==> src/rtl/reflex_trigger.sv <==
// reflex_trigger: decides when a reflex correction fires from per-line symmetry metrics.
// A drift excursion must persist for DEBOUNCE consecutive lines, a jerk excursion fires
// at once, and every fire is followed by a cooldown of COOLDOWN_LINES metric strobes.
// Each fire emits a one-cycle pulse, a direction bit and a saturated correction command.
// Optional feature macro: SPREAD_CHECK_EN (spread excursion OR'd into the drift debounce).
module reflex_trigger #(
  parameter int DRIFT_W        = 24,
  parameter int SPREAD_W       = 32,
  parameter int DEBOUNCE       = 3,
  parameter int COOLDOWN_LINES = 8,
  parameter int GAIN_SHIFT     = 6,
  parameter int CMD_W          = 12
) (
  input  logic                       clk,
  input  logic                       rst,
  input  logic                       enable,
  input  logic                       metric_valid,
  input  logic signed [DRIFT_W-1:0]  drift_metric,
  input  logic signed [SPREAD_W-1:0] spread_metric,
  input  logic signed [DRIFT_W-1:0]  sudden_change,
  input  logic        [DRIFT_W-1:0]  drift_thresh,
  input  logic        [DRIFT_W-1:0]  jerk_thresh,
  input  logic        [SPREAD_W-1:0] spread_thresh,
  output logic                       reflex_fire,
  output logic                       reflex_dir,
  output logic signed [CMD_W-1:0]    correction_cmd,
  output logic        [7:0]          fire_count,
  output logic        [2:0]          state_o
);

  // Magnitudes carry one extra bit so the most negative input has a representable |x|.
  localparam int MAG_W = DRIFT_W + 1;
  localparam int SMAG_W = SPREAD_W + 1;

  // The saturation compare runs at whichever is wider: the negated drift or the command.
  localparam int EXT_W = (MAG_W > CMD_W) ? MAG_W : CMD_W;

  localparam logic signed [EXT_W-1:0] CMD_MAX =
    {{(EXT_W - CMD_W + 1){1'b0}}, {(CMD_W - 1){1'b1}}};
  localparam logic signed [EXT_W-1:0] CMD_MIN =
    {{(EXT_W - CMD_W + 1){1'b1}}, {(CMD_W - 1){1'b0}}};

  // Counter widths are sized to hold their terminal value exactly.
  localparam int DEB_W = $clog2(DEBOUNCE + 1);
  localparam int CD_W  = $clog2(COOLDOWN_LINES + 1);

  localparam logic [DEB_W-1:0] DEB_LAST = DEB_W'(DEBOUNCE);
  localparam logic [CD_W-1:0]  CD_LAST  = CD_W'(COOLDOWN_LINES);

  typedef enum logic [2:0] {
    IDLE     = 3'd0,
    MONITOR  = 3'd1,
    PENDING  = 3'd2,
    FIRE     = 3'd3,
    COOLDOWN = 3'd4
  } state_t;

  state_t state;
  logic [DEB_W-1:0] deb_cnt;
  logic [CD_W-1:0]  cd_cnt;

  logic signed [MAG_W-1:0] drift_ext;
  logic signed [MAG_W-1:0] sudden_ext;
  logic        [MAG_W-1:0] drift_mag;
  logic        [MAG_W-1:0] sudden_mag;
  logic signed [MAG_W-1:0] drift_shr;
  logic signed [MAG_W-1:0] drift_neg;
  logic signed [EXT_W-1:0] neg_ext;
  logic signed [CMD_W-1:0] cmd_sat;

  logic drift_hit;
  logic jerk_hit;
  logic level_hit;
  logic [DEB_W-1:0] deb_next;
  logic [CD_W-1:0]  cd_next;
  logic fire_now;

  // Sign-extend the metrics and form strict-threshold hit flags from their magnitudes.
  always_comb begin
    drift_ext  = {drift_metric[DRIFT_W-1], drift_metric};
    sudden_ext = {sudden_change[DRIFT_W-1], sudden_change};
    drift_mag  = drift_ext[MAG_W-1]  ? (~drift_ext  + MAG_W'(1)) : drift_ext;
    sudden_mag = sudden_ext[MAG_W-1] ? (~sudden_ext + MAG_W'(1)) : sudden_ext;
    drift_hit  = drift_mag  > {1'b0, drift_thresh};
    jerk_hit   = sudden_mag > {1'b0, jerk_thresh};
  end

`ifdef SPREAD_CHECK_EN
  logic signed [SMAG_W-1:0] spread_ext;
  logic        [SMAG_W-1:0] spread_mag;
  logic                     spread_hit;

  // A spread excursion counts as a level hit and shares the drift debounce.
  always_comb begin
    spread_ext = {spread_metric[SPREAD_W-1], spread_metric};
    spread_mag = spread_ext[SMAG_W-1] ? (~spread_ext + SMAG_W'(1)) : spread_ext;
    spread_hit = spread_mag > {1'b0, spread_thresh};
    level_hit  = drift_hit | spread_hit;
  end
`else
  logic unused_spread;

  // Without the spread check only drift feeds the debounce; spread inputs are dropped.
  always_comb begin
    level_hit     = drift_hit;
    unused_spread = ^{spread_metric, spread_thresh, SMAG_W[0]};
  end
`endif

  // Correction is the negated, scaled drift, clamped into the signed command range.
  always_comb begin
    drift_shr = drift_ext >>> GAIN_SHIFT;
    drift_neg = -drift_shr;
    neg_ext   = EXT_W'(drift_neg);
    if (neg_ext > CMD_MAX) begin
      cmd_sat = CMD_MAX[CMD_W-1:0];
    end else if (neg_ext < CMD_MIN) begin
      cmd_sat = CMD_MIN[CMD_W-1:0];
    end else begin
      cmd_sat = neg_ext[CMD_W-1:0];
    end
  end

  // Decide whether this cycle's strobe qualifies a fire; jerk always wins over debounce.
  always_comb begin
    deb_next = deb_cnt + DEB_W'(1);
    cd_next  = cd_cnt + CD_W'(1);
    fire_now = 1'b0;
    if (enable && metric_valid) begin
      if (state == MONITOR) begin
        fire_now = jerk_hit || (level_hit && (DEBOUNCE == 1));
      end else if (state == PENDING) begin
        fire_now = jerk_hit || (level_hit && (deb_next == DEB_LAST));
      end
    end
  end

  // Main controller: enable=0 dominates, otherwise strobe-driven state progression.
  always_ff @(posedge clk or posedge rst) begin
    if (rst) begin
      state       <= IDLE;
      deb_cnt     <= '0;
      cd_cnt      <= '0;
      reflex_fire <= 1'b0;
    end else if (!enable) begin
      state       <= IDLE;
      deb_cnt     <= '0;
      cd_cnt      <= '0;
      reflex_fire <= 1'b0;
    end else if (fire_now) begin
      state       <= FIRE;
      deb_cnt     <= '0;
      cd_cnt      <= '0;
      reflex_fire <= 1'b1;
    end else begin
      reflex_fire <= 1'b0;
      case (state)
        IDLE: begin
          state <= MONITOR;
        end
        MONITOR: begin
          if (metric_valid && level_hit) begin
            state   <= PENDING;
            deb_cnt <= DEB_W'(1);
          end
        end
        PENDING: begin
          if (metric_valid) begin
            if (level_hit) begin
              deb_cnt <= deb_next;
            end else begin
              state   <= MONITOR;
              deb_cnt <= '0;
            end
          end
        end
        FIRE: begin
          state  <= COOLDOWN;
          cd_cnt <= '0;
        end
        COOLDOWN: begin
          if (metric_valid) begin
            if (cd_next == CD_LAST) begin
              state  <= MONITOR;
              cd_cnt <= '0;
            end else begin
              cd_cnt <= cd_next;
            end
          end
        end
        default: begin
          state   <= IDLE;
          deb_cnt <= '0;
          cd_cnt  <= '0;
        end
      endcase
    end
  end

  // Capture direction and command from the triggering line; count fires up to 255.
  always_ff @(posedge clk or posedge rst) begin
    if (rst) begin
      reflex_dir     <= 1'b0;
      correction_cmd <= '0;
      fire_count     <= '0;
    end else if (fire_now) begin
      reflex_dir     <= ~drift_metric[DRIFT_W-1];
      correction_cmd <= cmd_sat;
      if (fire_count != 8'hFF) begin
        fire_count <= fire_count + 8'd1;
      end
    end
  end

  assign state_o = state;

endmodule

==> config.mk <==
export PLATFORM = ihp-sg13g2
export DESIGN_NAME = reflex_trigger
export DESIGN_NICKNAME = d
export VERILOG_FILES = /design/src/rtl/reflex_trigger.sv
export SDC_FILE = /design/constraint.sdc
export NUM_CORES = 1
export LEC_CHECK = 0
export ABC_AREA = 1
export BUFFER_PORTS_ARGS = -buffer_cell sg13g2_buf_2
export CORE_MARGIN = 20
export CORE_UTILIZATION = 51
export DETAILED_ROUTE_END_ITERATION = 10
export PLACE_DENSITY = 0.89
export SYNTH_ARGS = -nofsm -noshare
export SYNTH_HDL_FRONTEND = slang
export SYNTH_SLANG_ARGS = --single-unit
==> constraint.sdc <==
create_clock -name clk -period 3.2 [get_ports clk]
set_clock_uncertainty 0.15 [all_clocks]
set_input_delay 0.32 -clock clk [delete_from_list [all_inputs] [get_ports clk]]
set_output_delay 0.32 -clock clk [all_outputs]
set_load 0.01 [all_outputs]
==> results of run 1 <==
==> worst min-delay path by stage <==
| stage | startpoint | end | cells after the start |
|---|---|---|---|
| final | correction_cmd[11] | correction_cmd[11] | 2 |
| after global routing | metric_valid | reflex_fire | 3 |
| after CTS | correction_cmd[11] | correction_cmd[11] | 2 |
| after detailed placement | correction_cmd[11] | correction_cmd[11] | 2 |
| after global placement | cd_cnt[3] | cd_cnt[3] | 1 |
| after floorplan | cd_cnt[2] | cd_cnt[2] | 2 |
==> cells in the mapped netlist <==
master    instances
nor2_2            9
nor4_1            4
inv_2             1
a21oi_1          38
nor3_2            6
dfrbpq_1         31
or2_1             1
a21o_1            7
a21oi_2           5
nor2b_2           3
nor2b_1           4
buf_2             2
xnor2_1          47
nand3_1          37
nand2_2          10
nand3b_1          3
nand2b_2          2
nand4_1          10
buf_1             6
and2_1            5
o21ai_1          36
buf_4             2
nand2b_1         14
xor2_1            7
nor3_1           12
a22oi_1           4
nand2_1         161
nor2_1           69
buf_8             2
inv_1            92
==> worst max-delay path: stages <==
cell      delay [ns]
buf_16          0.06
nor2_2          0.10
nand4_1         0.19
nor3_2          0.16
nand4_1         0.19
nor3_2          0.13
nand3_1         0.17
nor3_2          0.14
nand3_1         0.16
nor3_2          0.15
nand3_1         0.11
buf_4           0.11
nand3_1         0.04
nand3_1         0.14
nand2_2         0.07
nand2b_2        0.10
nor2b_2         0.03
nor2_2          0.05
nand2_2         0.07
nand2_2         0.04
nand2_2         0.10
buf_8           0.11
buf_1           0.08
buf_1           0.08
a21o_1          0.12
==> cell usage in the layout, fill, tap and decap left out, types with 5 or more instances in the layout <==
master	synthesis	routed
nand2_1	161	151
buf_2	2	129
inv_1	92	93
nor2_1	69	66
xnor2_1	47	47
buf_1	6	42
a21oi_1	38	38
nand3_1	37	37
o21ai_1	36	36
dfrbpq_1	31	31
nand2_2	10	20
nand2b_1	14	14
nor2_2	9	12
buf_4	2	11
nand4_1	10	10
nor3_1	12	10
nor3_2	6	8
xor2_1	7	7
a21o_1	7	7
and2_1	5	5
a21oi_2	5	5
==> sequential cells by signal, summed over array words and instances, names as in the netlist <==
name,count
cd_cnt,4
correction_cmd,12
deb_cnt,2
fire_count,8
reflex_dir,1
reflex_fire,1
state_o,3
==> final cells by class <==
class | count | area (um^2)
Inverter | 93 | 508
Multi-Input combinational cell | 494 | 4620
Clock inverter | 1 | 5.44
Fill cell | 684 | 4130
Timing Repair Buffer | 176 | 1620
Clock buffer | 9 | 131
Sequential cell | 31 | 1520
==> through the flow <==
stage	area (um^2)	std cells	utilization [%]	hold WS [ns]	setup slack, ns
floorplan	6720	630	-	0.116	0.353
global placement	7900	768	63.1	0.125	0.0422
detailed placement	7900	768	63.1	0.132	-0.126
CTS	8040	778	64.2	0.144	0.106
global route	8400	804	67.1	0.154	-0.0706
finish	8400	804	67.1	0.142	0.138
==> metal layers <==
metal / GRT usage (%) / routed length, um
Metal2: 24.4 / 9210
Metal3: 12.2 / 6190
Metal4: 0.0768 / 935
Metal5: 0 / 0
==> cells by family after synthesis <==
kind of cell | after synthesis
xor+xnor | 54
simple gates | 350
buf+inv | 105
flops | 31
compound gates | 90
==> where the power goes <==
part,switching [mW],total [mW],internal [mW]
clock,0.0908,0.194,0.103
combinational,0.298,0.544,0.246
sequential,0.0550,0.741,0.686
==> timing repair <==
| action | 4_1_cts | 5_1_grt |
|---|---|---|
| setup buffers | 0 | 26 |
| endpoints found under the setup margin | 0 | 30 |
| gates resized for setup | 0 | 29 |
==> metrics.cfg, run 1 <==
[drt]
first_iter_violations=250
via_per_inst=5.55
drc=0
dr_total_vias=4460
firstDrtPassIters=4
wire_per_inst_um=20.3
drt_wl_total_mm=16.3
ant_nets=0

[sta]
fin_crit_ns=3.06
drv_fanout=0
rsz0062_at_grt=yes
fin_tns_setup_ns=0
period_share_pct=95.7
relSlewSlack_pct=89.9
drv_slew=0
hold_viol_final=0
worst_slew_pin_slew_ns=0.253
clock.fmax_mhz=327
finalSetupViolCount=0

[power]
power.total_mw=1.48
leakage_nw=303
ir_drop_mv=4.00
power_density_nw_per_um2=176

[die]
dieHeight_um=155
start_util_pct=53.7
design.core.area_um2=12500
io_pins=189
rows=29
fp.dieArea_um2=24000
die_w_um=155
nWellTaps=0

[synthesis]
syn_area_um2=6720
synth_comb_area_leader=simple AND/OR/NAND/NOR gates
synth_area_leader_cell=dfrbpq_1
netlist_top_cells_area=dfrbpq_1 (23%), nand2_1 (17%), xnor2_1 (10%)
syn_nets=794
synth_top_area_share_pct=22.6
ys_types=30
synth_mux_area_share_pct=0
seq_area_frac_synth_pct=22.6
post_synth.cell_area_avg_um2=10.7
yosys.area_share.simple_pct=43.1
synth_compound_area_share_pct=13.0
synth_xor_area_share_pct=11.7
syn_inst=630
yosys_warnings=1
synth_seq_cells=31

[clock_tree]
cts_sinks=31
clk_latency_ns=0.22
cts-hold-fix-buffers=0
cts_buffer_depth=2
cts_tree=built
cts_root_buf=buf_4
cts_buffers=9
cts_max_level=3
clk_pin_slew_ns=0.04

[finish]
area_growth_pct=25.0
diodes=0
layout-drive-gt1-share_pct=24.1
final_nets=969

[setup_path]
arrival_ns=3.02
worst_setup_path_start_kind=primary input
r2r_cells=10
cp-end-kind=flip-flop
crit_end=correction_cmd[3]
critPathMaxFanout=7
r2r-start=fire_count[0]
worstSetupPathType=in2reg
reg2reg_to=fire_count[2]
rrSetupSlack_ns=1.65
required_ns=3.16
worstSetupStartpoint=sudden_change[1]

[global_routing]
antenna_found_initial=0
grt_pass1_wl_mm=24.6
grt_pass1_vias=4053
grt_usage_pct=8.79
grt_overflow=0
grt_max_degree=9

[place]
gp_congestion=0.574
port_buffers=124
place.detailed.hpwl_mm=13.6

[flow_run]
cap_viol_max_count=0

[run_status]
outcome=finished clean

[min_path]
min_path_type=reg2reg

Power figures use the tool's default switching activity.
==> run 2: changes to the inputs <==
--- a/config.mk
+++ b/config.mk
@@ -8,9 +8,9 @@
 export ABC_AREA = 1
 export BUFFER_PORTS_ARGS = -buffer_cell sg13g2_buf_2
 export CORE_MARGIN = 20
-export CORE_UTILIZATION = 51
+export CORE_UTILIZATION = 55
 export DETAILED_ROUTE_END_ITERATION = 10
-export PLACE_DENSITY = 0.89
+export PLACE_DENSITY = 0.95
 export SYNTH_ARGS = -nofsm -noshare
 export SYNTH_HDL_FRONTEND = slang
 export SYNTH_SLANG_ARGS = --single-unit
==> constraint.sdc (replaced) <==
create_clock -name clk -period 3.6 [get_ports clk]
set_clock_uncertainty 0.15 [all_clocks]
set_input_delay 0.36 -clock clk [delete_from_list [all_inputs] [get_ports clk]]
set_output_delay 0.36 -clock clk [all_outputs]
set_load 0.01 [all_outputs]
==> run 2 against run 1 <==
Global-route usage is 0.62 points higher; count of clock-buffer cells in the layout stayed put; sequential share of layout area is 0.89 points higher; first-iteration DRC count is 4.0% higher; register-to-register slack better by 0.34 ns; wire length is 4.0% lower; cell area is 4.7% lower; clock power is 14% lower; flip-flop and latch count stayed put; critical endpoint is now correction_cmd[0]; largest power group unchanged; highest routed layer is now Metal5.
==> metrics.cfg, run 2 (synthesis results as in run 1) <==
[finish]
fillers=612  ; -11%
stdcell_count=773  ; -3.9%
regMostFlops=correction_cmd
largest_reg_flops=12  ; unchanged
fin_area_um2=8000  ; -4.7%
final_common_cell=nand2_1
diodes=0  ; unchanged
final_cell_mix=nand2_1 (161), buf_2 (125), inv_1 (93)
final_core_util_pct=68.8  ; +1.7 points
top_regs=correction_cmd x12, fire_count x8, cd_cnt x4
area_growth_pct=19.1
final_nets=938  ; -3.2%
layout-drive-gt1-share_pct=22.1  ; -2.0 points

[setup_path]
worst_setup_path_start_kind=primary input
cp_slowest_cell=nand4_1
cp-end-kind=flip-flop
crit_top_cell=nand2_2
worstSetupPathType=in2reg
cpPeakStageDelay_ns=0.22  ; +0.03 ns
r2r-start=state_o[1]
required_ns=3.54  ; +0.38 ns
path_delay_family=simple AND/OR/NAND/NOR gates
reg2reg_to=correction_cmd[0]
crit_buf_inv=5  ; unchanged
critPathMaxFanout=8  ; +1
r2r_cells=9  ; -1
arrival_ns=3.31  ; +0.29 ns
rrSetupSlack_ns=1.99  ; +0.34 ns

[min_path]
worstHoldEndpoint=cd_cnt[3]
holdPathStages=1  ; -1
hp-start=cd_cnt[3]
min_path_type=reg2reg

[power]
ir_drop_mv=2.41  ; -40%
power.total_mw=1.29  ; -13%
power_density_nw_per_um2=161  ; -8.4%
leakage_nw=268  ; -11%

[drt]
wire_per_inst_um=20.3  ; -0.10%
drc=0  ; unchanged
firstDrtPassIters=4  ; unchanged
dr_total_vias=4370  ; -2.0%
via_per_inst=5.65  ; +1.9%
first_iter_violations=260  ; +4.0%
drt_wl_total_mm=15.7  ; -4.0%
ant_nets=0  ; unchanged

[place]
dp.cells=760  ; -1.0%
gp_congestion=0.566  ; -1.5%
place.detailed.hpwl_mm=13.7  ; +0.46%
dpl_cell_area_um2=7840  ; -0.85%
port_buffers=124  ; unchanged
pre_cts_ws_ns=0.0741  ; +0.200 ns

[global_routing]
grt_max_degree=9  ; unchanged
grt_pass1_wl_mm=24.6  ; -0.17%
grt_overflow=0  ; unchanged
grt_pass1_vias=4123  ; +1.7%
antenna_found_initial=0  ; unchanged
grt_usage_pct=9.41  ; +0.62 points

[sta]
clock.fmax_mhz=297
period_share_pct=93.7
hold_viol_final=0  ; unchanged
worst_slew_pin_slew_ns=0.333  ; +0.0791 ns
relSlewSlack_pct=86.7  ; -3.2 points
whs_ns=0.137  ; -0.00502 ns
drv_fanout=0  ; unchanged
finalSetupViolCount=0  ; unchanged
finalWorstSetupSlack_ns=0.227  ; +0.0893 ns
fin_tns_setup_ns=0  ; unchanged
drv_slew=0  ; unchanged
fin_crit_ns=3.37

[die]
nWellTaps=0  ; unchanged
io_pins=189  ; unchanged
start_util_pct=57.8  ; +4.1 points
dieHeight_um=151  ; -2.7%
fp.dieArea_um2=22700  ; -5.4%
design.core.area_um2=11600  ; -7.1%
rows=28  ; -3.4%
die_w_um=151  ; -2.7%

[flow_run]
cap_viol_max_count=0  ; unchanged

[clock_tree]
cts_sinks=31  ; unchanged
cts_max_level=3  ; unchanged
clk_pin_slew_ns=0.04  ; about the same
cts-hold-fix-buffers=0  ; unchanged
cts_root_buf=buf_4
postCtsResizedCells=0  ; unchanged
cts_tree=built
cts_buffers=9  ; unchanged
clk_latency_ns=0.21  ; about the same
cts_buffer_depth=2  ; unchanged

[run_status]
outcome=finished clean

## run 2: cell count changes in the layout (fill, tap and decap cells not counted), sizes merged
cell / previous run / this run
buf: 185 / 154
## run 2: worst max-delay path by stage
stage,from,slack (ns),depth (start not counted),end
floorplan,drift_metric[6],0.71,31,correction_cmd[0]
global placement,sudden_change[0],0.25,23,fire_count[4]
detailed placement,sudden_change[0],0.07,24,correction_cmd[10]
CTS,sudden_change[0],0.29,24,correction_cmd[10]
global route,sudden_change[0],-0.03,28,correction_cmd[2]
finish,sudden_change[0],0.23,27,correction_cmd[0]
## run 2: cell type report
cell class	count	area, um^2	area share, %
Clock buffer	9	131	1.63
Clock inverter	1	5.44	0.0680
Inverter	93	508	6.35
Multi-Input combinational cell	494	4550	56.9
Sequential cell	31	1520	19.0
Timing Repair Buffer	145	1290	16.1
## run 2: timing repair
item | CTS | global route
endpoints found under the setup margin | 0 | 18
setup buffers | 0 | 3
endpoints found under the hold margin | 0 | 0
## run 2: per-layer routing
layer   up-vias  global-route usage (%)  wire (um)
Metal1     2297                       -          -
Metal2     1927                    25.7       8850
Metal3      144                    13.3       6210
Metal4        2                   0.166        618
Metal5        -                       0         12
## run 2: report_power, final
group	switching, mW	internal (mW)
logic	0.257	0.206
registers	0.0506	0.610
clock network	0.0749	0.0919
==> run 3: changes to the inputs <==
==> constraint.sdc (replaced) <==
create_clock -name clk -period 3.6 [get_ports clk]
set_clock_uncertainty 0.15 [all_clocks]
set_input_delay 0.72 -clock clk [delete_from_list [all_inputs] [get_ports clk]]
set_output_delay 0.72 -clock clk [all_outputs]
set_load 0.01 [all_outputs]
==> run 3 against run 2 <==
The flow now finishes with violations (negative setup slack); die area unchanged; utilization increased by 4.6 points; count of clock-buffer cells in the layout unchanged; first-iteration DRC count increased by 33%; cell area increased by 6.7%; global-route usage about the same; critical path type unchanged; critical endpoint is now cd_cnt[3]; largest cell class unchanged.
==> metrics.cfg, run 3 (synthesis results as in run 1) <==
[run_status]
outcome=finished with violations
violations=negative setup slack

[global_routing]
grt_pass1_wl_mm=24.5  ; about the same
grt_usage_pct=9.41  ; about the same
antenna_found_initial=0  ; unchanged
grt_max_degree=9  ; unchanged
grt_overflow=0  ; unchanged
grt_pass1_vias=4153  ; +0.73%

[place]
gp_congestion=0.566  ; about the same
port_buffers=124  ; unchanged
dp.cells=764  ; +0.53%
place.detailed.hpwl_mm=13.5  ; -1.1%
pre_cts_ws_ns=-0.261  ; -0.335 ns

[min_path]
min_path_type=reg2reg

[finish]
final_cell_mix=nand2_1 (141), buf_2 (125), inv_1 (91)
layout-drive-gt1-share_pct=25.6  ; +3.5 points
regMostFlops=correction_cmd
diodes=0  ; unchanged
top_regs=correction_cmd x12, fire_count x8, cd_cnt x4
final_common_cell=nand2_1
final_nets=978  ; +4.3%
area_growth_pct=27.1
stdcell_count=813  ; +5.2%
largest_reg_flops=12  ; unchanged
final_core_util_pct=73.4  ; +4.6 points

[setup_path]
required_ns=3.55  ; about the same
cp_slowest_cell=nand4_1
crit_buf_inv=12  ; +7
arrival_ns=3.56  ; +0.25 ns
critPathMaxFanout=4  ; -4
crit_top_cell=buf_1
worstSetupPathType=in2reg
cpPeakStageDelay_ns=0.15  ; -0.07 ns
cp-end-kind=flip-flop
path_delay_family=simple AND/OR/NAND/NOR gates
worst_setup_path_start_kind=primary input

[drt]
drc=0  ; unchanged
drt_wl_total_mm=17.4  ; +11%
firstDrtPassIters=5  ; +1
via_per_inst=5.71  ; +1.1%
ant_nets=0  ; unchanged
dr_total_vias=4646  ; +6.3%
first_iter_violations=347  ; +33%
wire_per_inst_um=21.4  ; +5.7%

[power]
net-switching-power_uw=417  ; +8.9%
power_density_nw_per_um2=158  ; -2.3%
p_sw_share_pct=31.0  ; +1.3 points
ir_drop_mv=2.76  ; +14%
pwr-share-seq_pct=49.6  ; -1.6 points
power.total_mw=1.35  ; +4.2%
comb_power_share_pct=37.7  ; +1.8 points
leakage_nw=244  ; -8.9%
power_frac_clock_pct=12.7  ; -0.2 points
power.internal_uw=928  ; +2.2%

[clock_tree]
clk_latency_ns=0.22  ; about the same
clk_pin_slew_ns=0.04  ; about the same
cts_sinks=31  ; unchanged
cts_buffers=9  ; unchanged
cts_max_level=3  ; unchanged
cts-hold-fix-buffers=0  ; unchanged
cts_buffer_depth=2  ; unchanged
cts_tree=built
cts_root_buf=buf_4

[sta]
hold_viol_final=0  ; unchanged
worst_slew_pin_slew_ns=0.238  ; -0.0949 ns
relSlewSlack_pct=90.5  ; +3.8 points
drv_slew=0  ; unchanged
period_share_pct=100  ; +6.7 points
drv_fanout=0  ; unchanged
rsz0062_at_grt=yes
whs_ns=0.146  ; +0.00818 ns
fin_crit_ns=3.61  ; +0.240 ns
finalWorstSetupSlack_ns=-0.0128  ; -0.240 ns
clock.fmax_mhz=277  ; -6.6%
finalSetupViolCount=4  ; +4

[die]
start_util_pct=57.8  ; unchanged
dieHeight_um=151  ; unchanged
rows=28  ; unchanged
design.core.area_um2=11600  ; unchanged
fp.dieArea_um2=22700  ; unchanged
nWellTaps=0  ; unchanged
die_w_um=151  ; unchanged
io_pins=189  ; unchanged

[flow_run]
cap_viol_max_count=0  ; unchanged

## run 3: cell count changes in the layout (fill, tap and decap cells not counted), sizes merged
cell | previous run | this run
buf | 154 | 194
## run 3: path summary, 6_finish.rpt
kind | depth (start not counted) | slack [ns] | end | startpoint
max in group asynchronous | 5 | 1.87 | correction_cmd[11] | rst
min in group asynchronous | 2 | 0.69 | cd_cnt[2] | rst
min reg2reg | 2 | 0.15 | correction_cmd[6] | correction_cmd[6]
max reg2reg | 9 | 1.98 | fire_count[1] | state_o[1]
min | 2 | 0.15 | correction_cmd[6] | correction_cmd[6]
max | 35 | -0.01 | cd_cnt[3] | sudden_change[1]
## run 3: stage by stage
stage          area (um^2)  setup TNS [ns]
6_report              8540         -0.0410
5_1_grt               8540           -3.71
4_1_cts               8030               0
3_5_place_dp          7870           -5.71
3_3_place_gp          7870          -0.613
2_1_floorplan         6720               0
## run 3: power by group through the flow
stage	clock network [mW]	registers, mW	logic [mW]
final	0.171	0.668	0.507
after CTS	0.170	0.661	0.466
after floorplan	0	0.674	0.258
after global placement	0	0.659	0.440
after global routing	0.191	0.674	0.557
after detailed placement	0	0.665	0.462
## run 3: timing repair
item                       CTS  global route
gates resized for setup      0            39
setup endpoints to repair   18            30
setup buffers                2            39
pin swaps                    2            28
## run 3: layout make-up
class	count	area [um^2]
timing repair buffer	185	1720
clock buffer	9	131
multi-input combinational	494	4650
inverter	93	512
clock inverter	1	5.44
sequential	31	1520
fill	582	3100
## run 3: worst reg2reg max path, stage by stage (launching register included)
cell,delay (ns)
dfrbpq_1,0.25
inv_1,0.07
nor3_1,0.19
nand4_1,0.25
nand2_2,0.08
nand2_2,0.09
buf_8,0.11
a21oi_2,0.11
nand2_2,0.08
xnor2_1,0.12
## run 3: layer usage
layer | wire, um | vias to the layer above | share of wire (%) | global-route usage (%)
Metal1 | - | 2376 | - | -
Metal2 | 9680 | 2032 | 56 | 25.5
Metal3 | 6550 | 238 | 38 | 13.5
Metal4 | 1200 | 0 | 6.9 | 0.0828
Metal5 | 0 | - | 0 | 0
